## src/rtl/dual_in_sigl_out_ram.sv

```systemverilog
// Two-write-port, one-read-port register file. Port 1 always wins the single write path;
// colliding port-2 writes wait in a small FIFO that reads see through forwarding.
module dual_in_sigl_out_ram #(
    parameter int unsigned BW = 32,
    parameter int unsigned AW = 5,
    parameter int unsigned QD = 2
) (
    input  logic          clk,
    input  logic          rst,
    input  logic          write_en1,
    input  logic [AW-1:0] addr_in_1,
    input  logic [BW-1:0] data_in1,
    output logic          wr_ready1,
    input  logic          write_en2,
    input  logic [AW-1:0] addr_in_2,
    input  logic [BW-1:0] data_in2,
    output logic          wr_ready2,
    input  logic          read_en,
    input  logic [AW-1:0] addr_out,
    output logic [BW-1:0] data_out,
    output logic          data_valid
);

    localparam int unsigned PW = (QD > 1) ? $clog2(QD) : 1;
    localparam int unsigned CW = $clog2(QD + 1);
    localparam logic [CW-1:0] QD_CNT   = CW'(QD);
    localparam logic [PW-1:0] PTR_LAST = PW'(QD - 1);
    localparam logic [PW:0]   QD_WIDE  = (PW + 1)'(QD);

    logic [BW-1:0] r_mem [2**AW];

    logic [AW-1:0] r_q_addr [QD];
    logic [BW-1:0] r_q_data [QD];
    logic [QD-1:0] r_q_valid;
    logic [PW-1:0] r_head;
    logic [PW-1:0] r_tail;
    logic [CW-1:0] r_count;

    logic [BW-1:0] r_data_out;
    logic          r_data_valid;

    logic          w_rdy2;
    logic          w_acc2;
    logic          w_pop;
    logic          w_push;
    logic          w_wr_en;
    logic [AW-1:0] w_wr_addr;
    logic [BW-1:0] w_wr_data;
    logic [BW-1:0] w_fwd_data;
    logic [PW:0]   w_idx_sum;
    logic [PW-1:0] w_idx;

    function automatic logic [PW-1:0] f_ptr_inc(input logic [PW-1:0] p);
        return (p == PTR_LAST) ? '0 : p + 1'b1;
    endfunction

    assign w_rdy2     = (r_count < QD_CNT);
    assign w_acc2     = write_en2 && w_rdy2;
    assign wr_ready1  = 1'b1;
    assign wr_ready2  = w_rdy2;
    assign data_out   = r_data_out;
    assign data_valid = r_data_valid;

    // Single storage write per edge: port 1, else queue head, else direct port 2.
    always_comb begin
        w_pop     = 1'b0;
        w_push    = 1'b0;
        w_wr_en   = 1'b0;
        w_wr_addr = addr_in_1;
        w_wr_data = data_in1;
        if (write_en1) begin
            w_wr_en = 1'b1;
            w_push  = w_acc2;
        end else if (r_count != '0) begin
            w_pop     = 1'b1;
            w_push    = w_acc2;
            w_wr_en   = r_q_valid[r_head];
            w_wr_addr = r_q_addr[r_head];
            w_wr_data = r_q_data[r_head];
        end else if (w_acc2) begin
            w_wr_en   = 1'b1;
            w_wr_addr = addr_in_2;
            w_wr_data = data_in2;
        end
    end

    // Walk live entries oldest to youngest so the youngest valid match wins.
    always_comb begin
        w_fwd_data = r_mem[addr_out];
        w_idx_sum  = '0;
        w_idx      = '0;
        for (int i = 0; i < QD; i++) begin
            w_idx_sum = {1'b0, r_head} + (PW + 1)'(i);
            if (w_idx_sum >= QD_WIDE) begin
                w_idx_sum = w_idx_sum - QD_WIDE;
            end
            w_idx = w_idx_sum[PW-1:0];
            if ((CW'(i) < r_count) && r_q_valid[w_idx] && (r_q_addr[w_idx] == addr_out)) begin
                w_fwd_data = r_q_data[w_idx];
            end
        end
    end

    always_ff @(posedge clk) begin
        if (!rst && w_wr_en) begin
            r_mem[w_wr_addr] <= w_wr_data;
        end
    end

    always_ff @(posedge clk) begin
        if (rst) begin
            r_q_valid    <= '0;
            r_head       <= '0;
            r_tail       <= '0;
            r_count      <= '0;
            r_data_out   <= '0;
            r_data_valid <= 1'b0;
        end else begin
            // A port-1 write supersedes anything already queued for that address.
            for (int i = 0; i < QD; i++) begin
                if (write_en1 && r_q_valid[i] && (r_q_addr[i] == addr_in_1)) begin
                    r_q_valid[i] <= 1'b0;
                end
            end
            if (w_pop) begin
                r_q_valid[r_head] <= 1'b0;
                r_head            <= f_ptr_inc(r_head);
            end
            if (w_push) begin
                r_q_addr[r_tail]  <= addr_in_2;
                r_q_data[r_tail]  <= data_in2;
                r_q_valid[r_tail] <= 1'b1;
                r_tail            <= f_ptr_inc(r_tail);
            end
            if (w_push && !w_pop) begin
                r_count <= r_count + 1'b1;
            end else if (w_pop && !w_push) begin
                r_count <= r_count - 1'b1;
            end
            r_data_valid <= read_en;
            if (read_en) begin
                r_data_out <= w_fwd_data;
            end
        end
    end

endmodule

```

## config.mk

```make
export PLATFORM = ihp-sg13g2
export DESIGN_NAME = dual_in_sigl_out_ram
export DESIGN_NICKNAME = d
export VERILOG_FILES = /design/src/rtl/dual_in_sigl_out_ram.sv
export SDC_FILE = /design/constraint.sdc
export NUM_CORES = 1
export LEC_CHECK = 0
export ABC_AREA = 1
export BUFFER_PORTS_ARGS = -buffer_cell sg13g2_buf_2
export CAP_MARGIN = 40
export CORE_MARGIN = 18
export CORE_UTILIZATION = 60
export CTS_BUF_LIST = sg13g2_buf_4 sg13g2_buf_8 sg13g2_buf_16
export DETAILED_ROUTE_END_ITERATION = 12
export PLACE_DENSITY_LB_ADDON = 0.3
export SLEW_MARGIN = 20
export SYNTH_ARGS = -nofsm -noshare
export SYNTH_HDL_FRONTEND = slang
export SYNTH_SLANG_ARGS = --single-unit
export TNS_END_PERCENT = 20
```

## constraint.sdc

```tcl
create_clock -name clk -period 1.8 [get_ports clk]
set_input_delay 0.09 -clock clk [delete_from_list [all_inputs] [get_ports clk]]
set_output_delay 0.09 -clock clk [all_outputs]
set_load 0.01 [all_outputs]
```

==> results of run 1 <==
## path summary, 6_finish.rpt
| check | slack, ps | from | cells after the start | endpoint |
|---|---|---|---|---|
| hold / removal | 80 | data_in1[23] | 4 | r_mem[16][23] |
| setup reg to reg | -10 | register | 11 | r_mem[2][1] |
| setup / recovery | -10 | register | 11 | r_mem[2][1] |
| hold reg to reg | 290 | r_mem[12][22] | 2 | r_mem[12][22] |
## metal layers
layer	vias to the layer above	global-route usage (%)
Metal1	26200	-
Metal2	25300	40.2
Metal3	3357	23.3
Metal4	46	1.66
Metal5	-	0
## area by class of cell
class                      instances  area share [%]
clock buffer                     208            7.14
inverter                         510            2.13
multi-input combinational       4547            30.4
sequential                      1138            42.2
tie                             1139            6.25
timing repair buffer            1362            11.9
## worst min-delay path: stages
cell	delay (ps)
buf_2	60
a221oi_1	90
buf_8	100
o21ai_1	90
## state kept, by name, indices dropped and copies added (netlist names), named ones only
| register | cells |
|---|---|
| r_q_addr | 10 |
| data_out | 32 |
| r_tail | 1 |
| r_q_data | 64 |
| r_head | 1 |
| r_mem | 1024 |
| r_q_valid | 2 |
| r_count | 2 |
| data_valid | 1 |
## what timing repair did
action                                 4_1_cts  5_1_grt
gates resized for setup                     45      176
hold buffers                                49        0
pin swaps                                   13       42
setup endpoints to repair                  697      775
setup buffers                               15       37
endpoints found under the hold margin       97        0
## metrics by stage
stage / TNS [ps] / setup WS, ps / util, %
global route: -7530 / -94.1 / 75.7
finish: -44.9 / -14.7 / 75.7
detailed placement: -50210 / -268 / 68.9
global placement: -32810 / -220 / 68.9
floorplan: 0 / 301 / -
CTS: -0.217 / -0.217 / 74.9
## cells by family (layout without fill, tap and decap cells)
kind of cell / count (synthesis) / in the layout
compound gates: 1504 / 1504
xor+xnor: 9 / 9
buf+inv: 1165 / 2080
flops: 1138 / 1138
mux: 193 / 193
other cells: 1 / 1139
simple gates: 2841 / 2841
## placed cells by master, fill, tap and decap left out
cell | Yosys | final
xnor2_1 | 8 | 8
inv_1 | 502 | 500
tiehi | 1 | 1139
nor2b_1 | 27 | 27
buf_4 | 154 | 169
o21ai_1 | 936 | 936
xor2_1 | 1 | 1
nor2_2 | 14 | 27
nand2_1 | 1427 | 1405
a22oi_1 | 5 | 5
inv_8 | 1 | 1
buf_2 | 199 | 375
nor3_1 | 10 | 10
nand2_2 | 23 | 45
nand2b_1 | 243 | 243
and2_2 | 0 | 1
dfrbpq_1 | 1138 | 1135
inv_2 | 5 | 7
dlygate4sd3_1 | 0 | 49
a221oi_1 | 27 | 27
a21oi_1 | 534 | 533
dfrbpq_2 | 0 | 3
mux2_1 | 193 | 193
and2_1 | 11 | 10
nand4_1 | 4 | 4
nor3_2 | 2 | 2
inv_4 | 2 | 2
buf_1 | 227 | 578
a21oi_2 | 2 | 3
buf_8 | 75 | 172
nand3_1 | 648 | 648
nand3b_1 | 17 | 17
nor2_1 | 415 | 402
buf_16 | 0 | 227
## power groups by stage
| stage | sequential [W] | clock (W) | combinational, W |
|---|---|---|---|
| finish | 0.0504 | 0.0250 | 0.0138 |
| global route | 0.0509 | 0.0258 | 0.0153 |
| CTS | 0.0503 | 0.0249 | 0.0133 |
| detailed placement | 0.0505 | 0 | 0.0129 |
| global placement | 0.0502 | 0 | 0.0122 |
| floorplan | 0.0494 | 0 | 0.00952 |
==> flow_summary.yaml, run 1 <==
worst_setup_path:
  path_buf_inv: 4
  endpoint_kind: "register"
  crit_type: "reg2reg"
  cp_top_family: "buffers and inverters"
  crit_chain: "buf_8, o21ai_1, nor2_1, a21oi_2, nand3_1, buf_2, nor2_2, buf_2, nand2_2, buf_1, mux2_1"
  path_max_fanout: 7
  cp-start-kind: "register"
  slowest_delay_ps: 230
  required_ps: 2100
  worstPathArrival_ps: 2110
  path_common_cell: "buf_2"
  slowest_stage: "buf_1"
finish:
  fillers: 7087
  multi_input_area_sq_um: 40200
  final_area_sq_um: 132000
  drive_gt1_share_pct: 11.6
  instances_no_fill: 8904
  area_growth_pct: 24.7
  ff_latch_area_sq_um: 55800
  diodes: 0
  fin_nets: 8974
yosys:
  synthDistinctLibCells: 30
  synth_compound_area_share_pct: 13.0
  syn_area_sq_um: 106000
  ys.warnings.count: 1
  synth.area.top_cells: "dfrbpq_1 53%, nand2_1 9.8%, o21ai_1 8.0%, nand3_1 5.5%, a21oi_1 4.6%"
  synth_most_common_cell: "nand2_1"
  ys.flop_type: "dfrbpq_1"
  synth-seq-cells: 1138
  synthXorXnorAreaFrac_pct: 0.123
  netlist_instances: 6851
  yosys-top-cells-count: "1,427 x nand2_1, 1,138 x dfrbpq_1, 936 x o21ai_1"
  netlist.area_leader.share_pct: 52.6
  ys_seq_area_share_pct: 52.6
  synth_simple_gate_area_share_pct: 21.3
  synth_area_leader_cell: "dfrbpq_1"
  postSynthAreaPerCell_sq_um: 15.5
  synth_comb_area_leader: "simple AND/OR/NAND/NOR gates"
  muxShareOfSynthArea_pct: 3.30
pwr:
  comb_power_share_pct: 15.5
  p_per_area_nw_per_um2: 675
  power_w: 0.0892
  p_seq_share_pct: 56.5
  p_sw_share_pct: 21.4
  p_int_w: 0.0701
  p_leak_nw: 3690
  vdd_drop_max_uv: 25300
  p_switching_w: 0.0191
  clkPwrFrac_pct: 28.0
grt:
  grt_antenna_before_repair: 1
  grt_usage_pct: 15.8
  grt_pass1_wl_microns: 388000
  gr-total-overflow: 0
  grt_pass1_vias: 51400
  grt_max_degree: 17
place:
  io_buffers: 117
  dp.cells: 8597
  dpl.hpwl_microns: 195000
  gp_congestion: 0.491
  dpl_cell_area_sq_um: 120000
clock_network:
  cts.path.max_buffers: 4
  clock_latency_ps: 420
  cts_sinks: 1138
  cts.clk_slew.worst_paths_ps: 20
  cts_tree: "done"
  h-tree-depth: 5
  numCtsBuffers: 192
  root_buffer: "buf_16"
drt:
  wl_metal4_microns: 26800
  antenna_left: 0
  wl_microns: 266000
  vias: 54900
  top_layer_used: "Metal5"
  wirelength_metal2_microns: 131000
  dr.first_iter.drc_count: 4940
  post_drt_via_cell_ratio: 6.16
  dr_wl_metal3_microns: 107000
  wl_per_cell_microns: 29.9
  firstDrtPassIters: 5
  drc_errors: 0
die:
  io_pins: 119
  chipHeight_microns: 456
  fp-row-count: 110
  die_w_microns: 456
  initial_core_util_pct: 60.7
  dieArea_sq_um: 208000
  num_tap_cells: 0
  core_area_sq_um: 175000
timing:
  drv_fanout: 1
  timing.fmax_mhz: 551
  rsz0062_at_grt: "true"
  holdWs_ps: 82.9
  maxSlewViolCount: 0
  max-slew-margin-rel_pct: 79.4
  min_period_ps: 1810
  fin_crit_sh_pct: 101
  skew_ps: 11.6
  tightest_slew_ps: 515
  final.setup.worst_slack_ps: -14.7
  hold_viol: 0
  final-setup-viol-count: 6
min_path:
  hold_path_class: "in2reg"
run_status:
  violations: "max-fanout violations, negative setup slack"
  run_status: "finished, violations left"
run:
  maxCapViolCount: 0
(Power assumes the default switching activity.)
==> run 2, diff against run 1 <==
- clock period: 1.8 -> 2.15 ns (I/O delays scaled with it)
==> run 2 against run 1 <==
Sequential cell count unchanged. Via count fell by 1.8%. Global-route usage decreased by 0.28 points. Cell count shrank 1.3%. Worst setup slack better by 76 ps. The flow finishes with violations (max-fanout violations). Critical path type unchanged. Critical endpoint is now r_mem[8][17]. Count of clock-buffer cells in the layout unchanged. First-iteration DRC count fell by 0.16%. Sequential share of layout area rose by 1.5 points.
==> flow_summary.yaml, run 2 (synthesis gave the netlist of run 1 again) <==
run:
  maxCapViolCount: 0
drt:
  drc_errors: 0
  antenna_left: 0
  wirelength_metal2_microns: 124000
  post_drt_via_cell_ratio: 6.13
  dr.first_iter.drc_count: 4932
  wl_microns: 257000
  firstDrtPassIters: 7
  vias: 53900
  wl_per_cell_microns: 29.3
  wl_metal4_microns: 24000
  dr_wl_metal3_microns: 109000
timing:
  rsz0062_at_grt: "true"
  skew_ps: 19.4
  tightest_slew_ps: 564
  drv_fanout: 1
  maxSlewViolCount: 0
  max-slew-margin-rel_pct: 77.5
  final.setup.worst_slack_ps: 61.7
  min_period_ps: 2090
  timing.fmax_mhz: 479
  hold_viol: 0
  fin_crit_sh_pct: 97.1
  final-setup-viol-count: 0
clock_network:
  numCtsBuffers: 192
  cts_sinks: 1138
  root_buffer: "buf_16"
  cts.path.max_buffers: 4
  cts_tree: "done"
  cts.clk_slew.worst_paths_ps: 20
  h-tree-depth: 5
  clock_latency_ps: 420
grt:
  grt_usage_pct: 15.6
  grt_max_degree: 17
  gr-total-overflow: 0
  grt_antenna_before_repair: 1
  grt_pass1_vias: 51100
  grt_pass1_wl_microns: 382000
pwr:
  p_seq_share_pct: 56.9
  p_sw_share_pct: 21.2
  comb_power_share_pct: 14.9
  p_switching_w: 0.0157
  clkPwrFrac_pct: 28.2
  vdd_drop_max_uv: 26100
  power_w: 0.0741
  p_per_area_nw_per_um2: 580
  p_leak_nw: 3810
  p_int_w: 0.0583
place:
  io_buffers: 117
  dpl.hpwl_microns: 193000
  pre_cts_slack_ps: -91.7
  dpl_cell_area_sq_um: 117000
  gp_congestion: 0.494
die:
  core_area_sq_um: 175000
  initial_core_util_pct: 60.7
  chipHeight_microns: 456
  num_tap_cells: 0
  io_pins: 119
  die_w_microns: 456
  fp-row-count: 110
  dieArea_sq_um: 208000
worst_setup_path:
  worstPathArrival_ps: 2380
  r2r_start: "r_count[0]"
  required_ps: 2440
  reg2reg_slack_ps: 60
  crit_type: "reg2reg"
  path_max_fanout: 8
  timing.rr.end: "r_mem[8][17]"
  cp-start-kind: "register"
  endpoint_kind: "register"
  r2r.worst_path.cells: 13
run_status:
  run_status: "finished, violations left"
  violations: "max-fanout violations"
min_path:
  hold_end: "r_mem[30][20]"
  worstHoldStart: "data_in1[20]"
  holdPathStages: 5
  hold_path_class: "in2reg"
finish:
  final_area_sq_um: 128000
  fin_nets: 8854
  largest_register: "r_mem"
  drive_gt1_share_pct: 7.55
  diodes: 0
  final_cell_mix: "1,423 x nand2_1, 1,139 x tiehi, 1,138 x dfrbpq_1"
  final_core_util_pct: 73.1
  area_growth_pct: 20.4
  largest_reg_flops: 1024
  final_common_cell: "nand2_1"
[run 2: cell types whose count changed in the layout (fill, tap and decap cells not counted), moves of 3 or more]
cell           previous run  this run
buf_1                   578       797
buf_16                  227       208
buf_2                   375       268
buf_4                   169        80
buf_8                   172        52
dfrbpq_1               1135      1138
dfrbpq_2                  3         0
dlygate4sd3_1            49        45
nand2_1                1405      1423
nand2_2                  45        27
nor2_1                  402       415
nor2_2                   27        14
[run 2: final cells by class]
type                            instances  area [sq um]
Timing Repair Buffer                 1242         11300
Fill cell                            7688         47000
Clock buffer                          208          9430
Tie cell                             1139          8270
Sequential cell                      1138         55700
Inverter                              510          2810
Multi-Input combinational cell       4547         40000
[run 2: through the flow]
step	setup TNS, ps	instances	hold WS, ps
finish	0	8784	96.7
global route	-514	8784	3.66
CTS	0	8770	6.41
detailed placement	-839	8513	278
global placement	0	8510	273
floorplan	0	7989	193
[run 2: worst max-delay path by stage]
stage	from	to	cells past startpoint
after floorplan	r_count[1]	r_mem[15][6]	16
after global placement	addr_out[1]	data_out[9]	12
after detailed placement	r_count[0]	r_mem[8][1]	12
after global routing	register	r_mem[12][5]	13
final	r_count[0]	r_mem[8][17]	13
after CTS	r_count[0]	r_mem[18][16]	10
[run 2: critical path, cell delays in order, from the launching register on]
cell and delay, ps:
dfrbpq_1 240, nor2_2 100, nor2_2 190, buf_1 150
a22oi_1 90, and2_1 190, nor2_2 110, buf_8 100
nand2_2 90, buf_4 160, buf_8 110, buf_2 180
buf_1 120, mux2_1 130
[run 2: what timing repair did]
item	in CTS	in global routing
hold buffers	45	0
setup buffers	4	14
endpoints found under the setup margin	60	244
pin swaps	2	8
hold endpoints to repair	83	0
resized for setup	3	16
[run 2: power by group through the flow]
stage / clock (W) / sequential, W / combinational [W]
2_1_floorplan: 0 / 0.0413 / 0.00797
3_3_place_gp: 0 / 0.0420 / 0.0100
3_5_place_dp: 0 / 0.0423 / 0.0105
4_1_cts: 0.0208 / 0.0421 / 0.0108
5_1_grt: 0.0216 / 0.0426 / 0.0123
6_report: 0.0209 / 0.0422 / 0.0110
[run 2: layer usage]
| metal | vias to the layer above | GRT usage, % | part of all wire (%) |
|---|---|---|---|
| Metal4 | 49 | 1.53 | 9.3 |
| Metal5 | - | 0.0194 | 0.12 |
| Metal1 | 25900 | - | - |
| Metal3 | 2968 | 23.8 | 42 |
| Metal2 | 24900 | 38.3 | 48 |
==> run 3, diff against run 2 <==
- PLACE_DENSITY: unset -> 0.89
- PLACE_DENSITY_LB_ADDON: 0.3 -> unset
==> run 3 against run 2 <==
Sequential power up 0.9%. Clock power increased by 2%. Register-to-register slack lost 80 ps. Critical path type unchanged. Cell count up 0.10%. Hold slack better by 29 ps. Largest power group unchanged. Count of clock-buffer cells in the layout stayed put. The run ends with max-fanout violations, negative setup slack unresolved. Via count up 13%. Sequential cell count is the same. Global-route usage increased by 2.2 points.
==> flow_summary.yaml, run 3 (synthesis gave the netlist of run 1 again) <==
finish:
  drive_gt1_share_pct: 8.21
  ff_latch_area_sq_um: 55700
  final_cell_mix: "1,417 x nand2_1, 1,139 x tiehi, 1,138 x dfrbpq_1"
  largest_register: "r_mem"
  final_area_sq_um: 128000
  diodes: 0
  fillers: 6281
  final_core_util_pct: 73.2
  largest_reg_flops: 1024
  area_growth_pct: 20.6
  fin_nets: 8863
  multi_input_area_sq_um: 40100
  final_common_cell: "nand2_1"
worst_setup_path:
  reg2reg_slack_ps: -20
  cp_top_family: "compound AO/OA/AOI/OAI gates"
  timing.rr.end: "r_mem[11][7]"
  r2r_start: "r_count[0]"
  path_max_fanout: 8
  crit_type: "reg2reg"
  path_buf_inv: 3
  slowest_stage: "a221oi_1"
  slowest_delay_ps: 580
  cp-start-kind: "register"
  crit_chain: "nor2_2, nor2_2, a21oi_2, buf_2, buf_1, a221oi_1, buf_1, nor2_1, a21oi_1"
  required_ps: 2450
  endpoint_kind: "register"
  worstPathArrival_ps: 2460
  r2r.worst_path.cells: 9
timing:
  final-setup-viol-count: 2
  skew_ps: 38.3
  tightest_slew_ps: 691
  fin_crit_sh_pct: 101
  timing.fmax_mhz: 462
  max-slew-margin-rel_pct: 72.4
  maxSlewViolCount: 0
  final.setup.worst_slack_ps: -16.3
  rsz0062_at_grt: "true"
  drv_fanout: 1
  min_period_ps: 2170
  hold_viol: 0
drt:
  wl_microns: 305000
  drc_errors: 0
  dr.first_iter.drc_count: 7518
  firstDrtPassIters: 6
  post_drt_via_cell_ratio: 6.90
  wl_per_cell_microns: 34.6
  vias: 60600
  antenna_left: 0
min_path:
  hold_end: "r_mem[16][3]"
  hold_path_class: "in2reg"
  worstHoldStart: "data_in1[3]"
  holdPathStages: 4
run_status:
  run_status: "finished, violations left"
  violations: "max-fanout violations, negative setup slack"
die:
  fp-row-count: 110
  die_w_microns: 456
  num_tap_cells: 0
  chipHeight_microns: 456
  dieArea_sq_um: 208000
  core_area_sq_um: 175000
  io_pins: 119
  initial_core_util_pct: 60.7
clock_network:
  h-tree-depth: 5
  cts_sinks: 1138
  cts.path.max_buffers: 4
  clock_latency_ps: 440
  root_buffer: "buf_16"
  numCtsBuffers: 192
  cts.clk_slew.worst_paths_ps: 30
  cts_tree: "done"
grt:
  grt_antenna_before_repair: 0
  grt_usage_pct: 17.8
  gr-total-overflow: 0
  grt_pass1_wl_microns: 434000
  grt_pass1_vias: 55200
  grt_max_degree: 17
pwr:
  p_leak_nw: 4080
  p_per_area_nw_per_um2: 595
  vdd_drop_max_uv: 12600
  power_w: 0.0760
run:
  maxCapViolCount: 0
place:
  dpl.hpwl_microns: 193000
  gp_congestion: 0.517
  pre_cts_slack_ps: -99.5
  io_buffers: 117
  dpl_cell_area_sq_um: 117000
==> run 3: changes by cell type in the layout (fill, tap and decap cells not counted) <==
cell           change
and2_1             -1
buf_1             -44
nor2_1             -1
buf_2             +49
inv_2              +1
dlygate4sd3_1      +3
nand2_1            -6
nand2_2            +6
nor2_2             +1
inv_1              -1
and2_2             +1
buf_4              +1
==> run 3: worst min-delay path, delay by kind of cell <==
family / cells / cell delay (ps)
AO/OA/AOI/OAI: 2 / 200
buffers and inverters: 2 / 170
==> run 3: where the power goes <==
part           switching [W]  internal, W
registers            0.00305       0.0396
clock network        0.00718       0.0141
logic                0.00740      0.00476
==> run 3: metal layers <==
layer   track usage (%)  vias up  wire length, microns  share of wire, %
Metal5           0.0583        -                  2080              0.68
Metal4             5.74      322                 57100                19
Metal3             24.2     6467                114000                37
Metal2             43.7    27900                132000                43
Metal1                -    25900                     -                 -
==> run 3: cell type report <==
class	count	area share [%]
Tie cell	1139	6.47
Sequential cell	1138	43.6
Clock buffer	208	7.38
Multi-Input combinational cell	4547	31.3
Timing Repair Buffer	1251	9.02
Inverter	510	2.20
==> run 3: worst max-delay path by stage <==
stage,startpoint,endpoint,slack [ps],cells past startpoint
detailed placement,r_count[0],r_mem[23][3],-100,11
global route,r_count[0],r_mem[27][13],-60,14
global placement,r_count[0],r_mem[23][13],-40,11
finish,r_count[0],r_mem[11][7],-20,9
floorplan,r_count[1],r_mem[15][6],650,16
CTS,r_count[0],r_mem[19][15],-20,10
==> run 3: repair_timing <==
action | 4_1_cts | 5_1_grt
pin swaps | 8 | 16
hold buffers | 48 | 0
endpoints found under the hold margin | 92 | 0
setup buffers | 14 | 29
gates resized for setup | 15 | 43
endpoints found under the setup margin | 333 | 757
==> run 3: stage by stage <==
step,instances,hold WS (ps),TNS [ps]
global placement,8495,275,-353
detailed placement,8496,278,-1460
floorplan,7989,193,0
finish,8793,126,-21.0
CTS,8765,28.3,-29.6
global route,8793,35.0,-2350
